$ cat config.mk
export PLATFORM = asap7
export DESIGN_NAME = bus_register_file
export DESIGN_NICKNAME = d
export VERILOG_FILES = /design/src/rtl/bus_register_file.sv
export SDC_FILE = /design/constraint.sdc
export NUM_CORES = 1
export LEC_CHECK = 0
export BUFFER_PORTS_ARGS = -buffer_cell BUFx2_ASAP7_75t_R
export CAP_MARGIN = 5
export CORE_MARGIN = 1.2
export CORE_UTILIZATION = 59
export CORNER = BC
export CTS_CLUSTER_SIZE = 16
export DETAILED_ROUTE_END_ITERATION = 7
export PLACE_DENSITY = 0.87
export SYNTH_ARGS = -nofsm -noshare
export SYNTH_HDL_FRONTEND = slang
export SYNTH_SLANG_ARGS = --single-unit
$ cat constraint.sdc
# times in ps, capacitances in fF
create_clock -name clock -period 970 [get_ports clock]
set_clock_uncertainty 15 [all_clocks]
set_input_delay 48.5 -clock clock [delete_from_list [all_inputs] [get_ports clock]]
set_output_delay 48.5 -clock clock [all_outputs]
set_load 0.5 [all_outputs]
$ cat src/rtl/bus_register_file.sv
// bus_register_file: sixteen DATA_W-bit general registers loaded from a shared
// bus. A register is selected either through the one-hot direct enables or by
// decoding ra/rb/rc from the instruction word. Exactly one selected target per
// cycle produces a write. Two or more distinct targets produce no write and set
// a sticky conflict flag instead. A saturating write counter and the index of
// the last register written are also kept.
//
// Optional build macro: BUS_REGISTER_FILE_R0_ZERO_EN
//   When defined, BusMuxInR0 reads as zero whenever BAout=1, which gives
//   base-address arithmetic a hard zero. R0 storage is still written normally.
//   When undefined, BusMuxInR0 always shows R0 storage.
module bus_register_file #(
  parameter int DATA_W = 32,
  parameter int CNT_W  = 8
) (
  input  logic              clock,
  input  logic              clear,
  input  logic [DATA_W-1:0] BusMuxOut,
  input  logic [15:0]       Rdirect_in,
  input  logic [31:0]       IR,
  input  logic              Gra,
  input  logic              Grb,
  input  logic              Grc,
  input  logic              Rin,
  input  logic              Rout,
  input  logic              BAout,
  output logic [DATA_W-1:0] BusMuxInR0,
  output logic [DATA_W-1:0] BusMuxInR1,
  output logic [DATA_W-1:0] BusMuxInR2,
  output logic [DATA_W-1:0] BusMuxInR3,
  output logic [DATA_W-1:0] BusMuxInR4,
  output logic [DATA_W-1:0] BusMuxInR5,
  output logic [DATA_W-1:0] BusMuxInR6,
  output logic [DATA_W-1:0] BusMuxInR7,
  output logic [DATA_W-1:0] BusMuxInR8,
  output logic [DATA_W-1:0] BusMuxInR9,
  output logic [DATA_W-1:0] BusMuxInR10,
  output logic [DATA_W-1:0] BusMuxInR11,
  output logic [DATA_W-1:0] BusMuxInR12,
  output logic [DATA_W-1:0] BusMuxInR13,
  output logic [DATA_W-1:0] BusMuxInR14,
  output logic [DATA_W-1:0] BusMuxInR15,
  output logic [15:0]       Rout_sel,
  output logic              wr_conflict,
  output logic [CNT_W-1:0]  wr_count,
  output logic [3:0]        last_wr_idx
);

  logic [DATA_W-1:0] r_regs [16];
  logic              r_wr_conflict;
  logic [CNT_W-1:0]  r_wr_count;
  logic [3:0]        r_last_wr_idx;

  logic [3:0]  w_idx;
  logic        w_idx_valid;
  logic [15:0] w_dec_vec;
  logic [15:0] w_wr_vec;
  logic        w_single;
  logic        w_multi;
  logic [3:0]  w_wr_idx;
  logic        w_unused_ir;

  // Only the three register fields of the instruction word matter here.
  assign w_unused_ir = ^{IR[31:27], IR[14:0]};

  // Register-field select with priority ra over rb over rc.
  always_comb begin
    w_idx       = 4'd0;
    w_idx_valid = 1'b1;
    if (Gra)      w_idx = IR[26:23];
    else if (Grb) w_idx = IR[22:19];
    else if (Grc) w_idx = IR[18:15];
    else          w_idx_valid = 1'b0;
  end

  // A direct enable and a decoded write to the same register merge into one write.
  assign w_dec_vec = (Rin && w_idx_valid) ? (16'h0001 << w_idx) : 16'h0000;
  assign w_wr_vec  = Rdirect_in | w_dec_vec;
  assign w_single  = (w_wr_vec != 16'h0000) && ((w_wr_vec & (w_wr_vec - 16'h0001)) == 16'h0000);
  assign w_multi   = (w_wr_vec != 16'h0000) && !w_single;

  // Encode the single set bit of the write vector into a register index.
  always_comb begin
    w_wr_idx = 4'd0;
    for (int i = 0; i < 16; i++) begin
      if (w_wr_vec[i]) w_wr_idx = 4'(i);
    end
  end

  // Register storage, saturating write counter, last index and sticky conflict flag.
  always_ff @(posedge clock) begin
    if (clear) begin
      for (int i = 0; i < 16; i++) r_regs[i] <= '0;
      r_wr_conflict <= 1'b0;
      r_wr_count    <= '0;
      r_last_wr_idx <= 4'd0;
    end else if (w_single) begin
      r_regs[w_wr_idx] <= BusMuxOut;
      r_last_wr_idx    <= w_wr_idx;
      if (r_wr_count != {CNT_W{1'b1}}) r_wr_count <= r_wr_count + 1'b1;
    end else if (w_multi) begin
      r_wr_conflict <= 1'b1;
    end
  end

  assign Rout_sel    = ((Rout || BAout) && w_idx_valid) ? (16'h0001 << w_idx) : 16'h0000;
  assign wr_conflict = r_wr_conflict;
  assign wr_count    = r_wr_count;
  assign last_wr_idx = r_last_wr_idx;

`ifdef BUS_REGISTER_FILE_R0_ZERO_EN
  assign BusMuxInR0  = BAout ? '0 : r_regs[0];
`else
  assign BusMuxInR0  = r_regs[0];
`endif
  assign BusMuxInR1  = r_regs[1];
  assign BusMuxInR2  = r_regs[2];
  assign BusMuxInR3  = r_regs[3];
  assign BusMuxInR4  = r_regs[4];
  assign BusMuxInR5  = r_regs[5];
  assign BusMuxInR6  = r_regs[6];
  assign BusMuxInR7  = r_regs[7];
  assign BusMuxInR8  = r_regs[8];
  assign BusMuxInR9  = r_regs[9];
  assign BusMuxInR10 = r_regs[10];
  assign BusMuxInR11 = r_regs[11];
  assign BusMuxInR12 = r_regs[12];
  assign BusMuxInR13 = r_regs[13];
  assign BusMuxInR14 = r_regs[14];
  assign BusMuxInR15 = r_regs[15];

endmodule

; ---- Yosys cells after proc, flatten, opt, wreduce, memory -nomap -nowiden
; Memories as Yosys holds them, arrays and structs flattened.
; Index checks and enable logic that the tools add are counted.
[classes]
addsub = 2
n_eq_ne = 1
shifts = 1
muxes = 31
n_bitwise = 3
n_reduce_logical = 11
[op_table]
columns = operator, n
row1 = 4-bit 2-to-1 mux, 18
row2 = 16-bit 2-to-1 mux, 2
row3 = 32-bit 2-to-1 mux, 1
row4 = 32-bit OR reduction, 1
row5 = 16-bit AND, 1
row6 = 16-bit logical NOT, 1
row7 = 16-bit OR, 1
row8 = 16-bit nonzero test, 1
row9 = "1-bit by 4-bit << shifter with 16-bit output, first input constant", 1
row10 = "16-bit by 1-bit subtractor with 16-bit output, second input constant", 1
row11 = 1-bit 2-to-1 mux, 10
row12 = "8-bit by 1-bit adder with 8-bit output, second input constant", 1
row13 = "8-bit != test, second input constant", 1
row14 = 1-bit logical AND, 4
row15 = 2-bit AND reduction, 2
row16 = 1-bit logical NOT, 1
row17 = 1-bit logical OR, 1
row18 = 1-bit NOT, 1
[totals]
regBits = 13
mem_bits_rw = 512
elab_cells = 53
memories = 1
[memory_table]
columns = name, words, word_bits, read_ports, rd_clocked_by_memory_dff, write_ports, line
row1 = r_regs, 16, 32, 16, 0, 16, 49  ; logic [DATA_W-1:0] r_regs [16];

; ---- Logic depth before layout (Yosys ltp)
; Gate-level depths: netlist of run 1.
[depth]
ltp_word = 22
depth_mapped = 17
mapped_depth_nobuf = 10

; ---- Least setup slack after synthesis of run 1
; No wires, ideal clock.
[synth_timing]
path_kind = input-to-reg
startpoint = input port Gra
endpoint = memory r_regs[0][10]
setup_time_ps = 15.0
arrival_time_ps = 384.0
required_time_ps = 940.0
slack_ps = 556.0
stages = 17
path_cell_list = BUFx4f AO21x1 AO21x1 AND4x1 BUFx4f AO21x1 BUFx3 OR4x1 BUFx3 OA211x2 OA22x2 OR3x1 BUFx6f BUFx6f NOR3x2 BUFx3 OA21x2
[synth_lines]
columns = element, line
row1 = start: declaration, 21  ; input logic Gra,
row2 = end: declaration, 49

==> results of run 1 <==
-- final cells by class --
| class | instances | area share |
|---|---|---|
| clock buffer | 39 | 0.0307 |
| sequential | 525 | 0.402 |
| clock inverter | 3 | 0.00176 |
| timing repair buffer | 626 | 0.121 |
| tap | 174 | 0.0133 |
| inverter | 541 | 0.0623 |
| multi-input combinational | 1436 | 0.368 |
-- per-layer routing --
metal	vias up	wire, um	share of wire	track usage
M5	2	501	0.048	0.0477
M3	2931	5050	0.49	0.355
M6	0	0	0	0
M7	-	0	0	0
M1	9835	-	-	-
M2	14500	3070	0.30	0.367
M4	506	1750	0.17	0.0658
-- synthesized netlist by cell type --
library cell / number / area share
DFFHQNx1_ASAP7_75t_R: 525 / 0.45
OAI21x1_ASAP7_75t_R: 3 / 0.0010
BUFx4f_ASAP7_75t_R: 11 / 0.0038
AND5x1_ASAP7_75t_R: 5 / 0.0017
AO21x1_ASAP7_75t_R: 349 / 0.091
NOR2x1_ASAP7_75t_R: 202 / 0.052
NOR3x2_ASAP7_75t_R: 5 / 0.0043
OA22x2_ASAP7_75t_R: 1 / 0.00043
AO32x1_ASAP7_75t_R: 2 / 0.00069
NOR3x1_ASAP7_75t_R: 9 / 0.0043
OA21x2_ASAP7_75t_R: 193 / 0.058
AO211x2_ASAP7_75t_R: 3 / 0.0021
XNOR2x2_ASAP7_75t_R: 1 / 0.00048
AO31x2_ASAP7_75t_R: 10 / 0.0069
AOI21x1_ASAP7_75t_R: 9 / 0.0031
INVx2_ASAP7_75t_R: 1 / 0.00017
BUFx12f_ASAP7_75t_R: 1 / 0.00078
AOI22x1_ASAP7_75t_R: 3 / 0.0013
AND2x2_ASAP7_75t_R: 18 / 0.0047
OR5x1_ASAP7_75t_R: 9 / 0.0031
OR3x2_ASAP7_75t_R: 1 / 0.00030
AOI221x1_ASAP7_75t_R: 1 / 0.00061
OR4x1_ASAP7_75t_R: 202 / 0.061
NAND2x1_ASAP7_75t_R: 15 / 0.0039
AO22x1_ASAP7_75t_R: 2 / 0.00078
AND4x1_ASAP7_75t_R: 1 / 0.00030
INVx1_ASAP7_75t_R: 540 / 0.070
BUFx2_ASAP7_75t_R: 176 / 0.038
OA31x2_ASAP7_75t_R: 7 / 0.0045
AOI211x1_ASAP7_75t_R: 2 / 0.0010
AND3x1_ASAP7_75t_R: 273 / 0.071
OA211x2_ASAP7_75t_R: 81 / 0.028
BUFx6f_ASAP7_75t_R: 3 / 0.0013
AO221x1_ASAP7_75t_R: 3 / 0.0013
OR2x2_ASAP7_75t_R: 10 / 0.0026
BUFx3_ASAP7_75t_R: 65 / 0.017
OR3x1_ASAP7_75t_R: 15 / 0.0039
NAND3x1_ASAP7_75t_R: 1 / 0.00048
-- worst max path at each step --
stage,to,cells past startpoint
2_1_floorplan,r_regs[0][10],17
6_report,r_regs[8][8],11
3_5_place_dp,r_regs[8][2],11
3_3_place_gp,r_regs[8][10],11
4_1_cts,r_regs[9][24],11
5_1_grt,r_regs[8][8],11
-- flip-flops by register name (all words and copies together), names as in the netlist --
name / flops
wr_conflict: 1
last_wr_idx: 4
r_regs: 512
wr_count: 8
-- tightest hold or removal path: cells and delay by family --
kind	cells	cell delay [ps]
buffers and inverters	2	35
AO/OA/AOI/OAI	1	13
-- power by group through the flow --
stage          Combinational [mW]  Sequential (mW)  Clock, mW
5_1_grt                    0.0846            0.817      0.666
4_1_cts                    0.0813            0.819      0.642
3_5_place_dp               0.0805            0.843          0
3_3_place_gp               0.0797            0.843          0
2_1_floorplan              0.0625            0.843          0
6_report                   0.0827            0.818      0.647
-- cell families after synthesis --
kind of cell	after synthesis	synth area share
xor+xnor	1	0.000476
simple gates	766	0.214
compound gates	669	0.201
buf+inv	797	0.131
flops	525	0.454
-- per-stage QoR --
step                instances  total power [mW]  instance area, um^2  worst slack [ps]  hold slack, ps
detailed placement       3294             0.924                  368               352            24.1
floorplan                2758             0.906                  337               556            22.2
global route             3344              1.57                  381               395           0.323
finish                   3344              1.55                  381               405           0.578
global placement         3294             0.923                  368               359            23.4
CTS                      3344              1.54                  381               426           0.543
-- repair_timing --
item,4_1_cts,5_1_grt
hold endpoints to repair,8,0
hold buffers,8,0
setup buffers,0,0
==> results.sh, run 1 <==
export IMPL_rows=87
export IMPL_switching_power_mw=0.365
export IMPL_initial_utilization=0.603
export IMPL_reg2reg_to="wr_count[3]"
export IMPL_sequential_cell_area_um2=153
export IMPL_grt_first_pass_wirelength_um=14800
export IMPL_synth_sequential_area_ratio=0.454
export IMPL_max_clock_path_buffers=3
export IMPL_gp_congestion=0.599
export IMPL_drv_cap=0
export IMPL_maxSlewHeadroom=-0.0662
export IMPL_vdd_ir_drop_worst_v=0.00191
export IMPL_mappedNetlistNets=2846
export IMPL_power_static_leakage_nw=262
export IMPL_type_of_the_worst_setup_path="input port to register"
export IMPL_finalWorstPathRequiredPeriod_ps=565
export IMPL_setup_violations=0
export IMPL_critical_path_reg2reg_startpoint="wr_count[0]"
export IMPL_initialDrtViolationCount=842
export IMPL_worstMarginPinSlew_ps=341
export IMPL_syn_inst=2758
export IMPL_critical_path_top_cell_by_count="AO21x1_ASAP7_75t_R"
export IMPL_multi_input_comb_area_um2=140
export IMPL_post_synth_instance_area_um2=337
export IMPL_route_detailed_vias_per_inst=8.30
export IMPL_path_clk_slew_ps=12
export IMPL_pin_count_of_the_biggest_net_entering_global_routing=160
export IMPL_ys_seq_elements=525
export IMPL_power_frac_comb=0.053
export IMPL_fraction_of_power_spent_switching_nets=0.236
export IMPL_post_synth_cell_area_avg_um2=0.122
export IMPL_antenna_cells=0
export IMPL_power_frac_seq=0.529
export IMPL_mostFrequentLayoutCell="BUFx2_ASAP7_75t_R"
export IMPL_timing_critical_path_required_ps=1014
export IMPL_mostFrequentLayoutCells="BUFx2_ASAP7_75t_R, INVx1_ASAP7_75t_R, DFFHQNx1_ASAP7_75t_R, AO21x1_ASAP7_75t_R, AND3x1_ASAP7_75t_R"
export IMPL_hold_violations=0
export IMPL_grt_pass1_vias=23900
export IMPL_finalSetupTns_ps=0
export IMPL_final_core_util=0.680
export IMPL_min_path_type="input port to register"
export IMPL_crit_buf_inv=1
export IMPL_clock_latency_ps=74
export IMPL_fmax_mhz=1770
export IMPL_cp_startpoint="Gra"
export IMPL_design_internal_power_mw=1.18
export IMPL_power_frac_clock=0.418
export IMPL_number_of_remaining_drc_errors=0
export IMPL_post_route_cells_drive_above_1_share=0.317
export IMPL_cts_resized_gates=0
export IMPL_globalRouteTotalUtil=0.171
export IMPL_cp_max_fo=68
export IMPL_ff_to_ff_setup_slack_ps=759
export IMPL_grt_setup_unrepaired="false"
export IMPL_drt_pass1_iter_count=6
export IMPL_failed_checks="slew limit"
export IMPL_top_delay_family_on_crit_path="simple AND/OR/NAND/NOR gates"
export IMPL_critPathSlowestCell="NOR2x1_ASAP7_75t_R"
export IMPL_layout_nets=3256
export IMPL_route_detailed_wl_per_inst_um=3.10
export IMPL_critPathLaunchType="input port"
export IMPL_die_width_um=26.3
export IMPL_power_per_cell_area_mw_per_mm2=4070
export IMPL_rr_worst_depth=7
export IMPL_count_of_yosys_warnings_during_synthesis=1
export IMPL_die_area_um2=692
export IMPL_timing_max_transition_violations_final=42
export IMPL_nFillCells=2698
export IMPL_cpPeakStageDelay_ps=118
export IMPL_grt_overflow_total=0
export IMPL_dieHeight_um=26.3
export IMPL_detail_route_antenna_nets=0
export IMPL_floorplan_io_pins=629
export IMPL_hold_end="wr_count[0]"
export IMPL_yosysUniqueCellTypes=38
export IMPL_crit_end_element="register"
export IMPL_critPathArrivalTime_ps=608
export IMPL_critical_path_cell_chain="BUFx2, AO21x1, AO21x1, AOI221x1, AO21x1, OR4x1, OA211x2, OA22x2, OR3x2, NOR2x1, AO21x1"
export IMPL_layout_worst_path_cycle_share=0.582
export IMPL_dr_total_vias=27700
export IMPL_run_status="finished with violations"
export IMPL_cts_tree="done"
export IMPL_port_buffers=608
export IMPL_floorplan_core_area_um2=559
export IMPL_routed_wl_um=10400
export IMPL_dpl_hpwl_um=6870
export IMPL_tritoncts_num_buffers=38
export IMPL_hold_path_depth=3
export IMPL_startpoint_of_the_tightest_hold_check_path="clear"
export IMPL_cts_root_buffer_cell="BUFx8_ASAP7_75t_R"
export IMPL_numClockSinks=525
export IMPL_ctsHtreeMaxLevel=2
export IMPL_flow_area_growth_from_synthesis_pct=12.8
Note: power is estimated with default switching activity, not from simulation.
==> run 2: changes to the inputs <==
Settings changed: ABC_AREA set to 1, CORE_UTILIZATION 59 to 56, PLACE_DENSITY 0.87 to 0.83.
Clock period 970 ps to 540 ps, I/O delays scaled along.
==> results.sh, run 2 <==
export IMPL_power_frac_clock=0.403
export IMPL_power_static_leakage_nw=266
export IMPL_place_inst=3317
export IMPL_grt_setup_unrepaired="false"
export IMPL_synthSimpleGateAreaFrac=0.267
export IMPL_cts_resized_gates=0
export IMPL_critical_path_cell_chain="BUFx2, INVx2, AND3x1, INVx1, AND2x2, INVx3, OAI21x1, INVx2, NAND2x2, NOR2x1, NAND2x2, NOR2x1, OAI21x1, AOI21x1, NAND3x2, BUFx3, NOR3x2, BUFx6f, NAND3x1, OAI21x1"
export IMPL_globalRouteTotalUtil=0.143
export IMPL_mappedNetlistNets=2711
export IMPL_initial_utilization=0.569
export IMPL_dr_max_layer_used="M5"
export IMPL_critPathLaunchType="input port"
export IMPL_post_route_cell_area_um2=426
export IMPL_critPathArrivalTime_ps=482
export IMPL_synth_async_sr_flop_share=0
export IMPL_finalSetupTns_ps=0
export IMPL_drt_pass1_iter_count=6
export IMPL_path_clk_slew_ps=10
export IMPL_die_width_um=28.1
export IMPL_route_detailed_wl_per_inst_um=2.85
export IMPL_hold_violations=0
export IMPL_route_detailed_vias_per_inst=7.52
export IMPL_setup_violations=0
export IMPL_run_status="complete, no violations"
export IMPL_finalWorstPathRequiredPeriod_ps=434
export IMPL_layout_worst_path_cycle_share=0.803
export IMPL_power_frac_seq=0.507
export IMPL_timing_max_transition_violations_final=0
export IMPL_dr_total_vias=25600
export IMPL_max_clock_path_buffers=3
export IMPL_antenna_cells=0
export IMPL_post_route_cells_drive_above_1_share=0.268
export IMPL_synth_xor_xnor_area_share=0.00173
export IMPL_rows=94
export IMPL_port_buffers=608
export IMPL_fraction_of_power_spent_switching_nets=0.258
export IMPL_layout_nets=3249
export IMPL_cp_max_fo=19
export IMPL_clock_latency_ps=73
export IMPL_final_core_util=0.655
export IMPL_routed_wl_um=9670
export IMPL_largest_reg_flops=512
export IMPL_synth_compound_area_share=0.191
export IMPL_fraction_of_the_mapped_netlist_area_in_adder_cells=0
export IMPL_post_synth_top_count_cell="INVx1_ASAP7_75t_R"
export IMPL_power_frac_comb=0.090
export IMPL_power_per_cell_area_mw_per_mm2=6800
export IMPL_cpPeakStageDelay_ps=41
export IMPL_fmax_mhz=2310
export IMPL_vdd_ir_drop_worst_v=0.00368
export IMPL_floorplan_io_pins=629
export IMPL_combinational_family_with_the_most_area_after_synthesis="simple AND/OR/NAND/NOR gates"
export IMPL_ctsHtreeMaxLevel=2
export IMPL_switching_power_mw=0.749
export IMPL_synth_sequential_area_ratio=0.414
export IMPL_min_path_type="input port to register"
export IMPL_die_area_um2=790
export IMPL_power_total_mw=2.90
export IMPL_most_flops_register="r_regs"
export IMPL_syn_inst=2623
export IMPL_maxSlewHeadroom=0.305
export IMPL_number_of_remaining_drc_errors=0
export IMPL_top_delay_family_on_crit_path="simple AND/OR/NAND/NOR gates"
export IMPL_synth_commonest_cells="INVx1_ASAP7_75t_R, OAI21x1_ASAP7_75t_R, DFFHQNx1_ASAP7_75t_R, NAND3x1_ASAP7_75t_R, BUFx2_ASAP7_75t_R"
export IMPL_grt_pass1_vias=24100
export IMPL_mostFrequentLayoutCell="BUFx2_ASAP7_75t_R"
export IMPL_wl_m2_um=3240
export IMPL_post_synth_instance_area_um2=370
export IMPL_critPathSlowestCell="NOR3x2_ASAP7_75t_R"
export IMPL_detail_route_antenna_nets=0
export IMPL_critical_path_top_cell_by_count="OAI21x1_ASAP7_75t_R"
export IMPL_synthFlopType="DFFHQNx1_ASAP7_75t_R"
export IMPL_numClockSinks=525
export IMPL_crit_buf_inv=7
export IMPL_dieHeight_um=28.1
export IMPL_worstMarginPinSlew_ps=222
export IMPL_dpl_cell_area_um2=411
export IMPL_count_of_yosys_warnings_during_synthesis=1
export IMPL_cts_tree="done"
export IMPL_yosysTopAreaCellShare=0.414
export IMPL_post_synth_cell_area_avg_um2=0.141
export IMPL_tritoncts_num_buffers=38
export IMPL_detailroute_wirelength_m3_um=4680
export IMPL_cts_root_buffer_cell="BUFx8_ASAP7_75t_R"
export IMPL_timing_critical_path_required_ps=588
export IMPL_dpl_hpwl_um=7210
export IMPL_pin_count_of_the_biggest_net_entering_global_routing=70
export IMPL_ys_top_cells_by_area="DFFHQNx1_ASAP7_75t_R, NAND3x1_ASAP7_75t_R, OAI21x1_ASAP7_75t_R, INVx1_ASAP7_75t_R, BUFx2_ASAP7_75t_R"
export IMPL_drv_cap=0
export IMPL_cts_setup_buffers=0
export IMPL_ys_seq_elements=525
export IMPL_yosysUniqueCellTypes=24
export IMPL_grt_first_pass_wirelength_um=14300
export IMPL_grt_overflow_total=0
export IMPL_flow_area_growth_from_synthesis_pct=15.2
export IMPL_m4RoutedLength_um=1380
export IMPL_initialDrtViolationCount=513
export IMPL_netlist_top_cell_by_area="DFFHQNx1_ASAP7_75t_R"
export IMPL_stdcell_count=3400
export IMPL_design_internal_power_mw=2.15
export IMPL_mostFrequentLayoutCells="BUFx2_ASAP7_75t_R, INVx1_ASAP7_75t_R, OAI21x1_ASAP7_75t_R, NAND3x1_ASAP7_75t_R, DFFHQNx1_ASAP7_75t_R"
export IMPL_gp_congestion=0.604
export IMPL_type_of_the_worst_setup_path="input port to register"
export IMPL_floorplan_core_area_um2=651
export IMPL_crit_end_element="register"
-- run 2: changes by cell type in the layout (fill, tap and decap cells not counted), moves of 22 or more --
cell                 previous run  this run
AND3x1_ASAP7_75t_R            273        16
AO21x1_ASAP7_75t_R            349         8
AOI21x1_ASAP7_75t_R             9        34
BUFx2_ASAP7_75t_R             615       649
BUFx3_ASAP7_75t_R               5        55
BUFx6f_ASAP7_75t_R              5        29
INVx1_ASAP7_75t_R             539       569
NAND2x1_ASAP7_75t_R            13        35
NAND3x1_ASAP7_75t_R             1       525
NOR2x1_ASAP7_75t_R            202        40
OA211x2_ASAP7_75t_R            81         0
OA21x2_ASAP7_75t_R            193        12
OAI21x1_ASAP7_75t_R             3       555
OR4x1_ASAP7_75t_R             200         1
-- run 2: metrics by stage --
stage / setup WS, ps / hold slack [ps]
3_5_place_dp: 41.9 / 20.0
2_1_floorplan: 142 / 19.1
6_report: 106 / 2.85
5_1_grt: 97.6 / 1.80
4_1_cts: 123 / 0.0216
3_3_place_gp: 49.8 / 19.8
-- run 2: layout make-up --
class	instances	area, um^2
multi-input cells	1283	171
well taps	236	6.88
clock inverters	2	0.758
flip-flops and latches	525	153
repair buffers	734	57.2
inverters	579	25.5
clock buffers	41	12.0
fillers	2884	225
-- run 2: worst paths after layout --
path                       start             end  slack, ps  cells after the start
hold reg to reg   r_regs[15][10]  r_regs[15][10]         20                      1
setup / recovery             Grb  r_regs[10][25]        106                     20
setup reg to reg     wr_count[0]     wr_count[1]        289                     10
hold / removal     BusMuxOut[13]  r_regs[10][13]          3                      4
-- run 2: worst reg2reg max path, stage by stage, from the launching register on --
cell and delay [ps]:
DFFHQNx1_ASAP7_75t_R 45, NOR2x1_ASAP7_75t_R 19, NAND2x1_ASAP7_75t_R 16, NOR2x1_ASAP7_75t_R 14, AND2x2_ASAP7_75t_R 19, INVx1_ASAP7_75t_R 9
OR4x1_ASAP7_75t_R 24, AND3x1_ASAP7_75t_R 39, NAND2x1_ASAP7_75t_R 14, AND2x2_ASAP7_75t_R 18, NOR2x1_ASAP7_75t_R 7
-- run 2: power by group through the flow --
| stage | clock (mW) | combinational (mW) | sequential (mW) |
|---|---|---|---|
| finish | 1.17 | 0.260 | 1.47 |
| floorplan | 0 | 0.223 | 1.51 |
| detailed placement | 0 | 0.252 | 1.51 |
| global route | 1.21 | 0.267 | 1.47 |
| global placement | 0 | 0.250 | 1.51 |
| CTS | 1.17 | 0.259 | 1.47 |
-- run 2: cell families after synthesis --
| family | count (synthesis) |
|---|---|
| DFF | 525 |
| AOI/OAI and AO/OA | 609 |
| xor gates and xnor gates | 4 |
| and+or+nand+nor | 670 |
| buffers and inverters | 815 |
-- run 2: per-layer routing --
layer | vias up | GRT usage
M7 | - | 0
M6 | 0 | 0
M5 | 0 | 0.0319
M4 | 390 | 0.0511
M3 | 1993 | 0.295
M2 | 13900 | 0.321
M1 | 9293 | -
-- run 2: timing repair --
item | in CTS | in global routing
hold endpoints to repair | 295 | 0
hold buffers | 40 | 0
endpoints found under the setup margin | 0 | 0
